$ cat src/rtl/mips_ctrl_pkg.sv
// Shared encodings for the multicycle MIPS main control FSM: states, opcodes,
// ALU-control codes and datapath select codes.
package mips_ctrl_pkg;

  typedef enum logic [3:0] {
    ST_FETCH  = 4'd0,
    ST_DECODE = 4'd1,
    ST_MEMADR = 4'd2,
    ST_MEMRD  = 4'd3,
    ST_MEMWB  = 4'd4,
    ST_MEMWR  = 4'd5,
    ST_EXEC   = 4'd6,
    ST_RTWB   = 4'd7,
    ST_BRANCH = 4'd8,
    ST_JUMP   = 4'd9,
    ST_ADDIEX = 4'd10,
    ST_ADDIWB = 4'd11,
    ST_HALT   = 4'd12
  } state_e;

  localparam logic [5:0] OP_RTYPE = 6'b000000;
  localparam logic [5:0] OP_LW    = 6'b100011;
  localparam logic [5:0] OP_SW    = 6'b101011;
  localparam logic [5:0] OP_BEQ   = 6'b000100;
  localparam logic [5:0] OP_J     = 6'b000010;
  localparam logic [5:0] OP_ADDI  = 6'b001000;

  localparam logic [1:0] ALUOP_ADD   = 2'b00;
  localparam logic [1:0] ALUOP_SUB   = 2'b01;
  localparam logic [1:0] ALUOP_FUNCT = 2'b10;

  localparam logic [1:0] SRCB_REG      = 2'b00;
  localparam logic [1:0] SRCB_FOUR     = 2'b01;
  localparam logic [1:0] SRCB_IMM      = 2'b10;
  localparam logic [1:0] SRCB_IMM_SHL2 = 2'b11;

  localparam logic [1:0] PCSRC_ALU    = 2'b00;
  localparam logic [1:0] PCSRC_ALUOUT = 2'b01;
  localparam logic [1:0] PCSRC_JUMP   = 2'b10;

  // First state after DECODE; anything unsupported parks the FSM in HALT.
  function automatic state_e decode_target(input logic [5:0] op);
    state_e tgt;
    case (op)
      OP_LW, OP_SW: tgt = ST_MEMADR;
      OP_RTYPE:     tgt = ST_EXEC;
      OP_BEQ:       tgt = ST_BRANCH;
      OP_J:         tgt = ST_JUMP;
      OP_ADDI:      tgt = ST_ADDIEX;
      default:      tgt = ST_HALT;
    endcase
    return tgt;
  endfunction

endpackage

$ cat src/rtl/mips_multicycle_control.sv
// Main control FSM of the multicycle MIPS datapath: Moore decode of the state
// into mux selects and strobes, with memory-ready stalls and a HALT trap.
module mips_multicycle_control
  import mips_ctrl_pkg::*;
(
  input  logic       clk,
  input  logic       rst_n,
  input  logic [5:0] opcode,
  input  logic       zero,
  input  logic       mem_ready,
  output logic       pc_en,
  output logic       iord,
  output logic       mem_read,
  output logic       mem_write,
  output logic       ir_write,
  output logic       mem_to_reg,
  output logic       reg_dst,
  output logic       reg_write,
  output logic       alu_src_a,
  output logic [1:0] alu_src_b,
  output logic [1:0] op_alu,
  output logic [1:0] pc_source,
  output logic       retired,
  output logic       halted,
  output logic [3:0] state
);

  state_e state_q, state_d;
  logic   retire_raw;
  logic   pc_write, pc_write_cond;
  logic   mem_read_raw, mem_write_raw, ir_write_raw, reg_write_raw;

  always_ff @(posedge clk) begin
    if (!rst_n) state_q <= ST_FETCH;
    else        state_q <= state_d;
  end

  always_comb begin
    state_d    = state_q;
    retire_raw = 1'b0;
    case (state_q)
      ST_FETCH:  if (mem_ready) state_d = ST_DECODE;
      ST_DECODE: state_d = decode_target(opcode);
      ST_MEMADR: begin
        if (opcode == OP_LW)      state_d = ST_MEMRD;
        else if (opcode == OP_SW) state_d = ST_MEMWR;
        else                      state_d = ST_HALT;
      end
      ST_MEMRD:  if (mem_ready) state_d = ST_MEMWB;
      ST_MEMWR: begin
        if (mem_ready) begin
          state_d    = ST_FETCH;
          retire_raw = 1'b1;
        end
      end
      ST_EXEC:   state_d = ST_RTWB;
      ST_ADDIEX: state_d = ST_ADDIWB;
      ST_MEMWB, ST_RTWB, ST_BRANCH, ST_JUMP, ST_ADDIWB: begin
        state_d    = ST_FETCH;
        retire_raw = 1'b1;
      end
      ST_HALT:   state_d = ST_HALT;
      default:   state_d = ST_HALT;
    endcase
  end

  // FETCH loads PC and IR only on the cycle the memory actually returns data.
  always_comb begin
    pc_write      = 1'b0;
    pc_write_cond = 1'b0;
    iord          = 1'b0;
    mem_read_raw  = 1'b0;
    mem_write_raw = 1'b0;
    ir_write_raw  = 1'b0;
    mem_to_reg    = 1'b0;
    reg_dst       = 1'b0;
    reg_write_raw = 1'b0;
    alu_src_a     = 1'b0;
    alu_src_b     = SRCB_REG;
    op_alu        = ALUOP_ADD;
    pc_source     = PCSRC_ALU;
    halted        = 1'b0;
    case (state_q)
      ST_FETCH: begin
        mem_read_raw = 1'b1;
        alu_src_b    = SRCB_FOUR;
        pc_write     = mem_ready;
        ir_write_raw = mem_ready;
      end
      ST_DECODE: alu_src_b = SRCB_IMM_SHL2;
      ST_MEMADR, ST_ADDIEX: begin
        alu_src_a = 1'b1;
        alu_src_b = SRCB_IMM;
      end
      ST_MEMRD: begin
        mem_read_raw = 1'b1;
        iord         = 1'b1;
      end
      ST_MEMWR: begin
        mem_write_raw = 1'b1;
        iord          = 1'b1;
      end
      ST_MEMWB: begin
        reg_write_raw = 1'b1;
        mem_to_reg    = 1'b1;
      end
      ST_EXEC: begin
        alu_src_a = 1'b1;
        op_alu    = ALUOP_FUNCT;
      end
      ST_RTWB: begin
        reg_write_raw = 1'b1;
        reg_dst       = 1'b1;
      end
      ST_ADDIWB: reg_write_raw = 1'b1;
      ST_BRANCH: begin
        alu_src_a     = 1'b1;
        op_alu        = ALUOP_SUB;
        pc_write_cond = 1'b1;
        pc_source     = PCSRC_ALUOUT;
      end
      ST_JUMP: begin
        pc_write  = 1'b1;
        pc_source = PCSRC_JUMP;
      end
      ST_HALT:  halted = 1'b1;
      default: ;
    endcase
  end

  // Strobes are killed combinationally during reset so an abandoned
  // instruction never writes anything in the reset cycle.
  assign pc_en     = rst_n & (pc_write | (pc_write_cond & zero));
  assign mem_read  = rst_n & mem_read_raw;
  assign mem_write = rst_n & mem_write_raw;
  assign ir_write  = rst_n & ir_write_raw;
  assign reg_write = rst_n & reg_write_raw;
  assign retired   = rst_n & retire_raw;
  assign state     = state_q;

endmodule

$ cat config.mk
export PLATFORM = ihp-sg13g2
export DESIGN_NAME = mips_multicycle_control
export DESIGN_NICKNAME = d
export VERILOG_FILES = /design/src/rtl/mips_ctrl_pkg.sv /design/src/rtl/mips_multicycle_control.sv
export SDC_FILE = /design/constraint.sdc
export NUM_CORES = 1
export LEC_CHECK = 0
export ABC_AREA = 1
export BUFFER_PORTS_ARGS = -buffer_cell sg13g2_buf_2
export CAP_MARGIN = 20
export CORE_AREA = 17 17 80 83
export CTS_BUF_LIST = sg13g2_buf_4
export CTS_CLUSTER_DIAMETER = 30
export DETAILED_ROUTE_END_ITERATION = 8
export DIE_AREA = 0 0 97 100
export PLACE_DENSITY = 0.46
export SETUP_SLACK_MARGIN = 0.4
export SLEW_MARGIN = 10
export SYNTH_ARGS = -nofsm -noshare
export SYNTH_HDL_FRONTEND = slang
export SYNTH_SLANG_ARGS = --single-unit
$ cat constraint.sdc
create_clock -name clk -period 2.2 [get_ports clk]
set_input_delay 0.33 -clock clk [delete_from_list [all_inputs] [get_ports clk]]
set_output_delay 0.33 -clock clk [all_outputs]
set_load 0.1 [all_outputs]
==> results by group, run 1 <==
Worst setup path
  – FF-to-FF End: state[2]$_SDFFE_PN0P_
  – Type of the worst setup path: register to output pin
  – R2r startpoint: state[2]$_SDFFE_PN0P_
  – Arrival time of the worst setup path: roughly 1100 ps
  – Crit end category: output pin
  – CP Launch Type: register
  – Crit-path max FO: 7
  – Reg2reg path depth: 8
  – Reg-to-reg slack, setup: around 1300 ps
  – Critical Path RT: 1870 ps

Finish
  – Antenna Cells: 0
  – Fillcell total: between 200 and 300
  – Most common cell after layout, fill and taps aside: buf_2
  – Fraction of layout cells with a size suffix above 1: between 30% and 40%
  – Layout area overhead: 36.5%
  – Max reg flops: 4
  – Final net count: between 150 and 200
  – Most frequent cells in the layout: 30 x buf_2, 25 x nor2_1, 16 x nand2_1, 15 x inv_1, 11 x nand3_1
  – Non-filler cells, final: roughly 140
  – Final instance area: ~0.0014 mm²

GRT
  – Vias in the first global route: approximately 760
  – Grt total ovfl: 0
  – GRT Total Usage: 4.46%
  – Global-route wire length before repair: between 4 and 5 mm
  – Largest net degree at the start of global routing: 8
  – Antenna violations before repair: 0

Hold path
  – Hold Path Sink: state[0]$_SDFFE_PN0P_
  – Worst Min Path Start: state[0]$_SDFFE_PN0P_
  – Hold path depth: 2
  – HP Class: register to register

Synthesis
  – Mapped Area: between 0.001 and 0.0015 mm²
  – Post-synthesis cell type count: 18
  – Synth area leader: nor2_1
  – Synth Register Bits: 4
  – Mean Syn Cell Area: roughly 9.4 µm²
  – Synth Flop Type: dfrbpq_1
  – Yosys warns: 1
  – Ranking of synthesized cells by area: nor2_1 21%, dfrbpq_1 19%, nand2_1 12%
  – Area share of the leading cell type in the synthesized netlist: between 20% and 30%
  – Syn Inst Count: approximately 110
  – Post-synthesis sequential area ratio: between 10% and 20%

Clock network
  – Num CTS Buffers: 3
  – Clock-pin slew on the worst setup and hold paths: 30 ps
  – Hold-fix buffer count after cts: 0
  – # Post-CTS Setup Buffers: 0
  – CTS tree: done
  – Root buf cell: buf_4
  – Clock latency at the later pin of the worst-skew pair: ~150 ps
  – CTS Sinks: 4
  – Post-CTS Resized: 0
  – H-tree depth: 1
  – Clock tree buffer depth: 2

Floorplanning
  – Die area: 0.00970 mm²
  – Top Ports: 31
  – Initial core utilization: a little over a quarter
  – N_taps: 0
  – Num rows: 16
  – Die W: 97 µm
  – Core area: 0.00377 mm²
  – Die Height: 100 µm

STA
  – Worst-margin pin slew: about 220 ps
  – Final setup fails: 0
  – Slew HR: between 90% and 100%
  – Final setup skew: ~0.94 ps
  – Max-fanout violation count: 0
  – Max Fclk: 704 MHz
  – Setup TNS: 0 ps
  – Endpoints failing hold: 0
  – Setup slack after layout: 779 ps
  – Max Transition Viols Final: 0
  – Final period util: between 60% and 70%
  – RSZ-0062 raised after global routing: no
  – Post-layout min period: around 1400 ps

Detailed routing
  – DRT Wirelength: between 2 and 3 mm
  – Routed vias: 741
  – DRT Pass-1 Iters: 4
  – Antenna violation net count after detailed routing: 0
  – Routed wire per std cell: between 20 and 25 µm
  – Vias/cell: a little over 5
  – DRC Markers: 0
  – Detailed Route Iter0 Violations: 52

Place
  – Post-DP HPWL: between 2 and 3 mm
  – Pre-CTS setup slack: 920 ps
  – GP Congestion: 0.460
  – Number of buffers added on ports: 30
  – Placed insts: 140
  – DP Area: approximately 0.0013 mm²

Power
  – Static leakage power: 0.151 µW
  – Pwr Density: 750 mW/mm²
  – Worst VDD drop: ~2.1 mV
  – Final total power: ~1000 µW

Run status
  – Outcome: complete, no violations

Run
  – Max Cap Viol: 0
==> power by group <==
group          total (µW)  switching (µW)  internal, µW
clock network        67.8            18.3          49.4
registers             174            29.7           144
logic                 801             639           162
total                1040             687           355
==> through the flow <==
stage | hold slack (ps) | utilization [%]
floorplan | 416 | -
global placement | 363 | 35.7
detailed placement | 352 | 35.7
CTS | 362 | 36.8
global route | 374 | 36.8
finish | 361 | 36.8
==> critical path, cell delays in order (launching register included) <==
cell and delay [ps]:
dfrbpq_2 210, nor2_1 130, inv_1 110, nor2_2 110, a21oi_2 80, a21oi_2 70, buf_2 230
==> synthesized netlist by cell type, types with 2 or more instances <==
cell type,count
nor2b_1,2
o21ai_1,6
nand2_1,17
nor2_2,3
nor2_1,30
a21oi_1,5
dfrbpq_1,4
nand3_1,11
nand2_2,5
inv_1,16
nand4_1,2
==> logic make-up after synthesis <==
group,synth area share (%)
AO/OA/AOI/OAI,11.1
flip-flops,19.3
other,0.713
XOR/XNOR,1.43
buffers and inverters,9.98
AND/OR/NAND/NOR,57.6
==> cell type report <==
cell class / instances / area (µm²) / share of cell area (%)
tie cells: 4 / 29.0 / 2.09
clock buffers: 3 / 43.5 / 3.13
inverters: 17 / 96.2 / 6.92
repair buffers: 30 / 272 / 19.6
multi-input cells: 85 / 746 / 53.7
flip-flops and latches: 4 / 203 / 14.6
==> metal layers <==
metal   global-route usage, %  routed length, µm  share of wire (%)  vias to the layer above
Metal5                      0                  0                  0                        -
Metal3                   7.22               1350                 47                        4
Metal1                      -                  -                  -                      403
Metal2                   11.2               1530                 53                      334
Metal4                      0                  9               0.31                        0
==> how the worst max path moves through the flow <==
stage                          to  slack [ps]                   from
after CTS                   pc_en         760  state[1]$_SDFFE_PN0P_
after detailed placement  retired         920                  rst_n
after floorplan           retired         410  state[2]$_SDFFE_PN0P_
after global placement    retired         930                  rst_n
after global routing        pc_en         650  state[1]$_SDFFE_PN0P_
final                       pc_en         780  state[1]$_SDFFE_PN0P_
Note: power is estimated with default switching activity, not from simulation.
==> inputs of run 2 (changes only) <==
==> constraint.sdc (replaced) <==
create_clock -name clk -period 1.5 [get_ports clk]
set_input_delay 0.225 -clock clk [delete_from_list [all_inputs] [get_ports clk]]
set_output_delay 0.225 -clock clk [all_outputs]
set_load 0.1 [all_outputs]
==> run 2 against run 1 <==
Critical endpoint unchanged; setup slack lost 430 ps; count of clock-buffer cells in the layout unchanged; register-to-register slack worse by 770 ps; combinational power rose by 100%; clock power is 45% higher; hold slack lost 94 ps; sequential power rose by 45%; die area did not move; first-iteration DRC count fell by 12%.
==> results by group, run 2 (synthesis results as in run 1) <==
Place
  – Number of buffers added on ports: 30 (unchanged)
  – DP Area: 0.00139 mm² (+3.2%)
  – Pre-CTS setup slack: 360 ps (-560 ps)
  – Post-DP HPWL: 2.54 mm (+0.36%)
  – Placed insts: 140 (unchanged)
  – GP Congestion: 0.467 (+1.7%)

Clock network
  – Num CTS Buffers: 3 (unchanged)
  – Clock latency at the later pin of the worst-skew pair: 150 ps (about the same)
  – CTS Sinks: 4 (unchanged)
  – Root buf cell: buf_4
  – CTS tree: done
  – H-tree depth: 1 (unchanged)
  – Clock tree buffer depth: 2 (unchanged)
  – Hold-fix buffer count after cts: 0 (unchanged)
  – Clock-pin slew on the worst setup and hold paths: 30 ps (about the same)

Hold path
  – HP Class: input pin to register

Worst setup path
  – Critical Path, Cell by Cell: nor2_2 > buf_1 > nand3_1 > a21oi_2 > buf_8
  – Crit end category: output pin
  – Crit-path max FO: 6 (-1)
  – Arrival time of the worst setup path: 920 ps (-170 ps)
  – Crit-path slowest cell: dfrbpq_2
  – Family with the most delay on the worst path: simple AND/OR/NAND/NOR gates
  – Critical Path RT: 1270 ps (-600 ps)
  – CP peak stage delay: 210 ps (-20 ps)
  – CP Launch Type: register
  – Type of the worst setup path: register to output pin
  – Reg-to-reg slack, setup: 490 ps (-770 ps)
  – CP bufs+invs: 2 (unchanged)

Finish
  – Fraction of layout cells with a size suffix above 1: 49.7% (+11 points)
  – Layout area overhead: 79.9%
  – Final net count: 173 (+12%)
  – Non-filler cells, final: 161 (+13%)
  – Max reg flops: 4 (unchanged)
  – Fillcell total: 260 (-7.1%)
  – Final instance area: 0.00183 mm² (+32%)
  – Multi-input gate area: 806 µm² (+8.0%)
  – Register area: 203 µm² (unchanged)
  – Most frequent cells in the layout: 19 x nor2_2, 17 x buf_2, 15 x buf_1, 14 x nor2_1
  – Most common cell after layout, fill and taps aside: nor2_2
  – Antenna Cells: 0 (unchanged)

STA
  – Worst-margin pin slew: 218 ps (-0.515 ps)
  – Slew HR: 91.3% (about the same)
  – Setup slack after layout: 352 ps (-427 ps)
  – Min Hold Slack: 267 ps (-93.9 ps)
  – Max Transition Viols Final: 0 (unchanged)
  – Post-layout min period: 1150 ps
  – Final setup skew: 1.51 ps (+0.563 ps)
  – RSZ-0062 raised after global routing: yes
  – Endpoints failing hold: 0 (unchanged)
  – Final period util: between 70% and 80%
  – Max Fclk: ~870 MHz
  – Final setup fails: 0 (unchanged)
  – Max-fanout violation count: 0 (unchanged)

Power
  – Net switching power: 1110 µW (+62%)
  – Static leakage power: 0.133 µW (-12%)
  – Worst VDD drop: 5.95 mV (+180%)
  – Clock network power share: 5.1% (-1.4 points)
  – Sw frac: 57.0% (-8.9 points)
  – Comb pwr share: 82.0% (+5.2 points)
  – Power Internal: 839 µW (+140%)
  – Sequential power share: 13.0% (-3.7 points)
  – Final total power: 1950 µW (+87%)
  – Pwr Density: 1070 mW/mm² (+42%)

Floorplanning
  – Top Ports: 31 (unchanged)
  – N_taps: 0 (unchanged)
  – Die Height: 100 µm (unchanged)
  – Num rows: 16 (unchanged)
  – Die W: 97 µm (unchanged)
  – Initial core utilization: 27.0% (unchanged)
  – Core area: 0.00377 mm² (unchanged)
  – Die area: 0.00970 mm² (unchanged)

Detailed routing
  – DRT Pass-1 Iters: 4 (unchanged)
  – Antenna violation net count after detailed routing: 0 (unchanged)
  – Metal3 wire length: 1.40 mm (+3.8%)
  – DRC Markers: 0 (unchanged)
  – Routed wire per std cell: 19.3 µm (-4.3%)
  – Routed vias: 803 (+8.4%)
  – WL Metal4: 7 µm (-22%)
  – Detailed Route Iter0 Violations: 46 (-12%)
  – Vias/cell: 4.99 (-3.7%)
  – DRT Wirelength: 3.10 mm (+7.8%)
  – Metal2 wire length: 1.70 mm (+11%)

GRT
  – Vias in the first global route: 831 (+8.9%)
  – Antenna violations before repair: 0 (unchanged)
  – Grt total ovfl: 0 (unchanged)
  – GRT Total Usage: 4.70% (+0.25 points)
  – Largest net degree at the start of global routing: 7 (-1)
  – Global-route wire length before repair: 5.03 mm (+7.9%)

Run
  – Max Cap Viol: 0 (unchanged)

Run status
  – Outcome: complete, no violations
[run 2: cell count changes in the layout (fill, tap and decap cells not counted), moves of 2 or more]
cell	change
buf_1	+15
buf_2	-13
buf_4	+2
buf_8	+13
inv_1	-5
inv_2	+5
nand2_1	-3
nand2_2	+3
nor2_1	-11
nor2_2	+11
[run 2: layer usage]
layer,vias up,global-route usage [%],part of all wire (%)
Metal1,446,-,-
Metal2,353,12.0,55
Metal3,4,7.48,45
Metal4,0,0,0.23
Metal5,-,0,0
[run 2: power groups by stage]
| stage | Clock (µW) | Sequential (µW) | Combinational, µW |
|---|---|---|---|
| detailed placement | 0 | 261 | 1210 |
| global placement | 0 | 261 | 1220 |
| CTS | 100 | 253 | 1450 |
| floorplan | 0 | 391 | 857 |
| global route | 104 | 262 | 1700 |
| finish | 98.6 | 253 | 1600 |
[run 2: worst paths after layout]
check,startpoint,endpoint,cells past startpoint
max,state[1]$_SDFFE_PN0P_,pc_en,5
min,rst_n,state[2]$_SDFFE_PN0P_,3
min reg2reg,state[0]$_SDFFE_PN0P_,state[0]$_SDFFE_PN0P_,2
max reg2reg,state[3]$_SDFFE_PN0P_,state[0]$_SDFFE_PN0P_,9
[run 2: worst min-delay path: cells and delay by family]
| kind | cells | cell delay [ps] |
|---|---|---|
| buffers and inverters | 1 | 80 |
| AND/OR/NAND/NOR | 1 | 40 |
| AO/OA/AOI/OAI | 1 | 30 |
[run 2: final cells by class]
type	instances	area share, %
flip-flops and latches	4	11.1
inverters	17	5.75
tie cells	4	1.59
multi-input cells	85	44.0
clock buffers	3	2.38
repair buffers	48	35.2
[run 2: through the flow]
stage | TNS, ps | util, %
floorplan | -369 | -
global placement | 0 | 36.8
detailed placement | 0 | 36.8
CTS | 0 | 44.5
global route | 0 | 48.5
finish | 0 | 48.5
[run 2: repair_timing]
action                                  CTS  global route
endpoints found under the setup margin   15            19
setup buffers                            13             5
pin swaps                                16             9
gates resized for setup                  24            16
==> inputs of run 3 (changes only) <==
--- a/config.mk
+++ b/config.mk
@@ -13,7 +13,7 @@
 export CTS_CLUSTER_DIAMETER = 30
 export DETAILED_ROUTE_END_ITERATION = 8
 export DIE_AREA = 0 0 97 100
-export PLACE_DENSITY = 0.46
+export PLACE_DENSITY = 0.48
 export SETUP_SLACK_MARGIN = 0.4
 export SLEW_MARGIN = 10
 export SYNTH_ARGS = -nofsm -noshare
==> constraint.sdc (replaced) <==
create_clock -name clk -period 0.93 [get_ports clk]
set_input_delay 0.1395 -clock clk [delete_from_list [all_inputs] [get_ports clk]]
set_output_delay 0.1395 -clock clk [all_outputs]
set_load 0.1 [all_outputs]
==> run 3 against run 2 <==
The flow now finishes with violations (negative setup slack); hold slack worse by 85 ps; sequential share of layout area fell by 3.1 points; combinational power grew 130%; via count increased by 18%; cell area rose by 39%; register-to-register slack lost 680 ps; critical endpoint unchanged.
==> results by group, run 3 (synthesis results as in run 1) <==
Finish
  – Final net count: 192 (+11%)
  – Antenna Cells: 0 (unchanged)
  – Final instance area: 0.00254 mm² (+39%)
  – Max reg flops: 4 (unchanged)
  – Most frequent cells in the layout: 21 x nor2_2, 18 x buf_2, 18 x buf_1, 16 x buf_8, 14 x buf_16
  – Non-filler cells, final: 180 (+12%)
  – Most common cell after layout, fill and taps aside: nor2_2
  – Fraction of layout cells with a size suffix above 1: 57.8% (+8.1 points)
  – Layout area overhead: 149%

Power
  – Pwr Density: 1670 mW/mm² (+57%)
  – Worst VDD drop: 14.9 mV (+150%)
  – Static leakage power: 0.113 µW (-15%)

STA
  – RSZ-0062 raised after global routing: yes
  – Max Fclk: just under 900 MHz
  – Max Transition Viols Final: 0 (unchanged)
  – Final setup fails: 20 (+20)
  – Slew HR: 91.1% (-0.17 points)
  – Setup slack after layout: -208 ps (-560 ps)
  – Max-fanout violation count: 0 (unchanged)
  – Post-layout min period: approximately 1100 ps
  – Final setup skew: 0.444 ps (-1.06 ps)
  – Final period util: 122%
  – Endpoints failing hold: 0 (unchanged)
  – Worst-margin pin slew: 223 ps (+4.29 ps)

GRT
  – Largest net degree at the start of global routing: 7 (unchanged)
  – GRT Total Usage: 5.23% (+0.52 points)
  – Global-route wire length before repair: 5.61 mm (+12%)
  – Vias in the first global route: 875 (+5.3%)
  – Grt total ovfl: 0 (unchanged)
  – Antenna violations before repair: 0 (unchanged)

Run
  – Max Cap Viol: 0 (unchanged)

Detailed routing
  – DRT Wirelength: 4.00 mm (+29%)
  – DRC Markers: 0 (unchanged)
  – Detailed Route Iter0 Violations: 113 (+150%)
  – Vias/cell: 5.26 (+5.4%)
  – Top routing layer used: Metal5
  – Routed wire per std cell: 22.2 µm (+15%)
  – DRT Pass-1 Iters: 4 (unchanged)
  – Routed vias: 946 (+18%)
  – Antenna violation net count after detailed routing: 0 (unchanged)
  – Metal2 wire length: 2.21 mm (+30%)
  – Metal3 wire length: 1.53 mm (+9.7%)
  – WL Metal4: 254 µm (+3500%)

Hold path
  – Hold path depth: 3 (unchanged)
  – HP Class: input pin to register

Place
  – Pre-CTS setup slack: -49.8 ps (-410 ps)
  – DP Area: 0.00175 mm² (+26%)
  – GP Congestion: 0.466 (-0.41%)
  – Placed insts: 148 (+5.7%)
  – Number of buffers added on ports: 30 (unchanged)
  – Post-DP HPWL: 2.66 mm (+4.8%)

Floorplanning
  – N_taps: 0 (unchanged)
  – Core area: 0.00377 mm² (unchanged)
  – Num rows: 16 (unchanged)
  – Initial core utilization: 27.0% (unchanged)
  – Die area: 0.00970 mm² (unchanged)
  – Die W: 97 µm (unchanged)
  – Top Ports: 31 (unchanged)
  – Die Height: 100 µm (unchanged)

Clock network
  – CTS Sinks: 4 (unchanged)
  – CTS tree: done
  – H-tree depth: 1 (unchanged)
  – Clock tree buffer depth: 2 (unchanged)
  – Num CTS Buffers: 3 (unchanged)
  – Clock latency at the later pin of the worst-skew pair: 150 ps (about the same)
  – Clock-pin slew on the worst setup and hold paths: 30 ps (about the same)
  – Root buf cell: buf_4

Worst setup path
  – Crit-path slowest cell: dfrbpq_2
  – Crit end category: output pin
  – CP peak stage delay: 220 ps (about the same)
  – CP Launch Type: register
  – Crit-path max FO: 5 (-1)
  – Critical Path RT: 790 ps (-480 ps)
  – Arrival time of the worst setup path: 1000 ps (+80 ps)
  – Reg2reg path depth: 11 (+2)
  – Type of the worst setup path: register to output pin
  – Critical Path, Cell by Cell: nor2_2 > buf_2 > nand3_1 > a21oi_2 > buf_16

Run status
  – Failing checks: negative setup slack
  – Outcome: finished, violations left
==> run 3: per-layer routing <==
layer	track usage (%)	vias to the layer above
Metal5	0	-
Metal4	0	3
Metal3	7.79	40
Metal2	14.1	422
Metal1	-	481
==> run 3: area by class of cell <==
class                      instances  area (µm²)
timing repair buffer              67        1320
fill                             197        1240
multi-input combinational         85         831
sequential                         4         203
inverter                          17         109
clock buffer                       3        43.5
tie                                4        29.0
==> run 3: through the flow <==
| stage | hold WS [ps] | setup TNS [ps] | util, % | power [µW] |
|---|---|---|---|---|
| final | 182 | -2680 | 67.2 | 4250 |
| after global routing | 199 | -4000 | 67.2 | 4420 |
| after CTS | 183 | -1570 | 59.1 | 3750 |
| after detailed placement | 339 | -84.8 | 46.4 | 2930 |
| after global placement | 344 | -44.9 | 46.4 | 2930 |
| after floorplan | 225 | -5510 | - | 2010 |
==> run 3: timing repair <==
item | 4_1_cts | 5_1_grt
setup buffers | 18 | 11
endpoints found under the hold margin | 0 | 0
gates resized for setup | 44 | 26
setup endpoints to repair | 25 | 25
pin swaps | 19 | 14
hold buffers | 0 | 0
==> run 3: path summary, 6_finish.rpt <==
| kind | from | to | slack, ps |
|---|---|---|---|
| setup / recovery | state[3]$_SDFFE_PN0P_ | pc_en | -210 |
| hold / removal | rst_n | state[0]$_SDFFE_PN0P_ | 180 |
| setup reg to reg | state[3]$_SDFFE_PN0P_ | state[2]$_SDFFE_PN0P_ | -190 |
| hold reg to reg | state[0]$_SDFFE_PN0P_ | state[0]$_SDFFE_PN0P_ | 450 |
==> run 3: where the power goes <==
part | internal (µW) | total [µW] | switching [µW]
clock network | 117 | 155 | 38.1
registers | 341 | 413 | 71.8
logic | 1720 | 3680 | 1950
total | 2180 | 4250 | 2060
==> run 3: critical path, delay by kind of cell (launching register included) <==
kind | cells | cell delay (ps)
buf+inv | 2 | 230
flops | 1 | 220
compound gates | 1 | 150
simple gates | 2 | 240
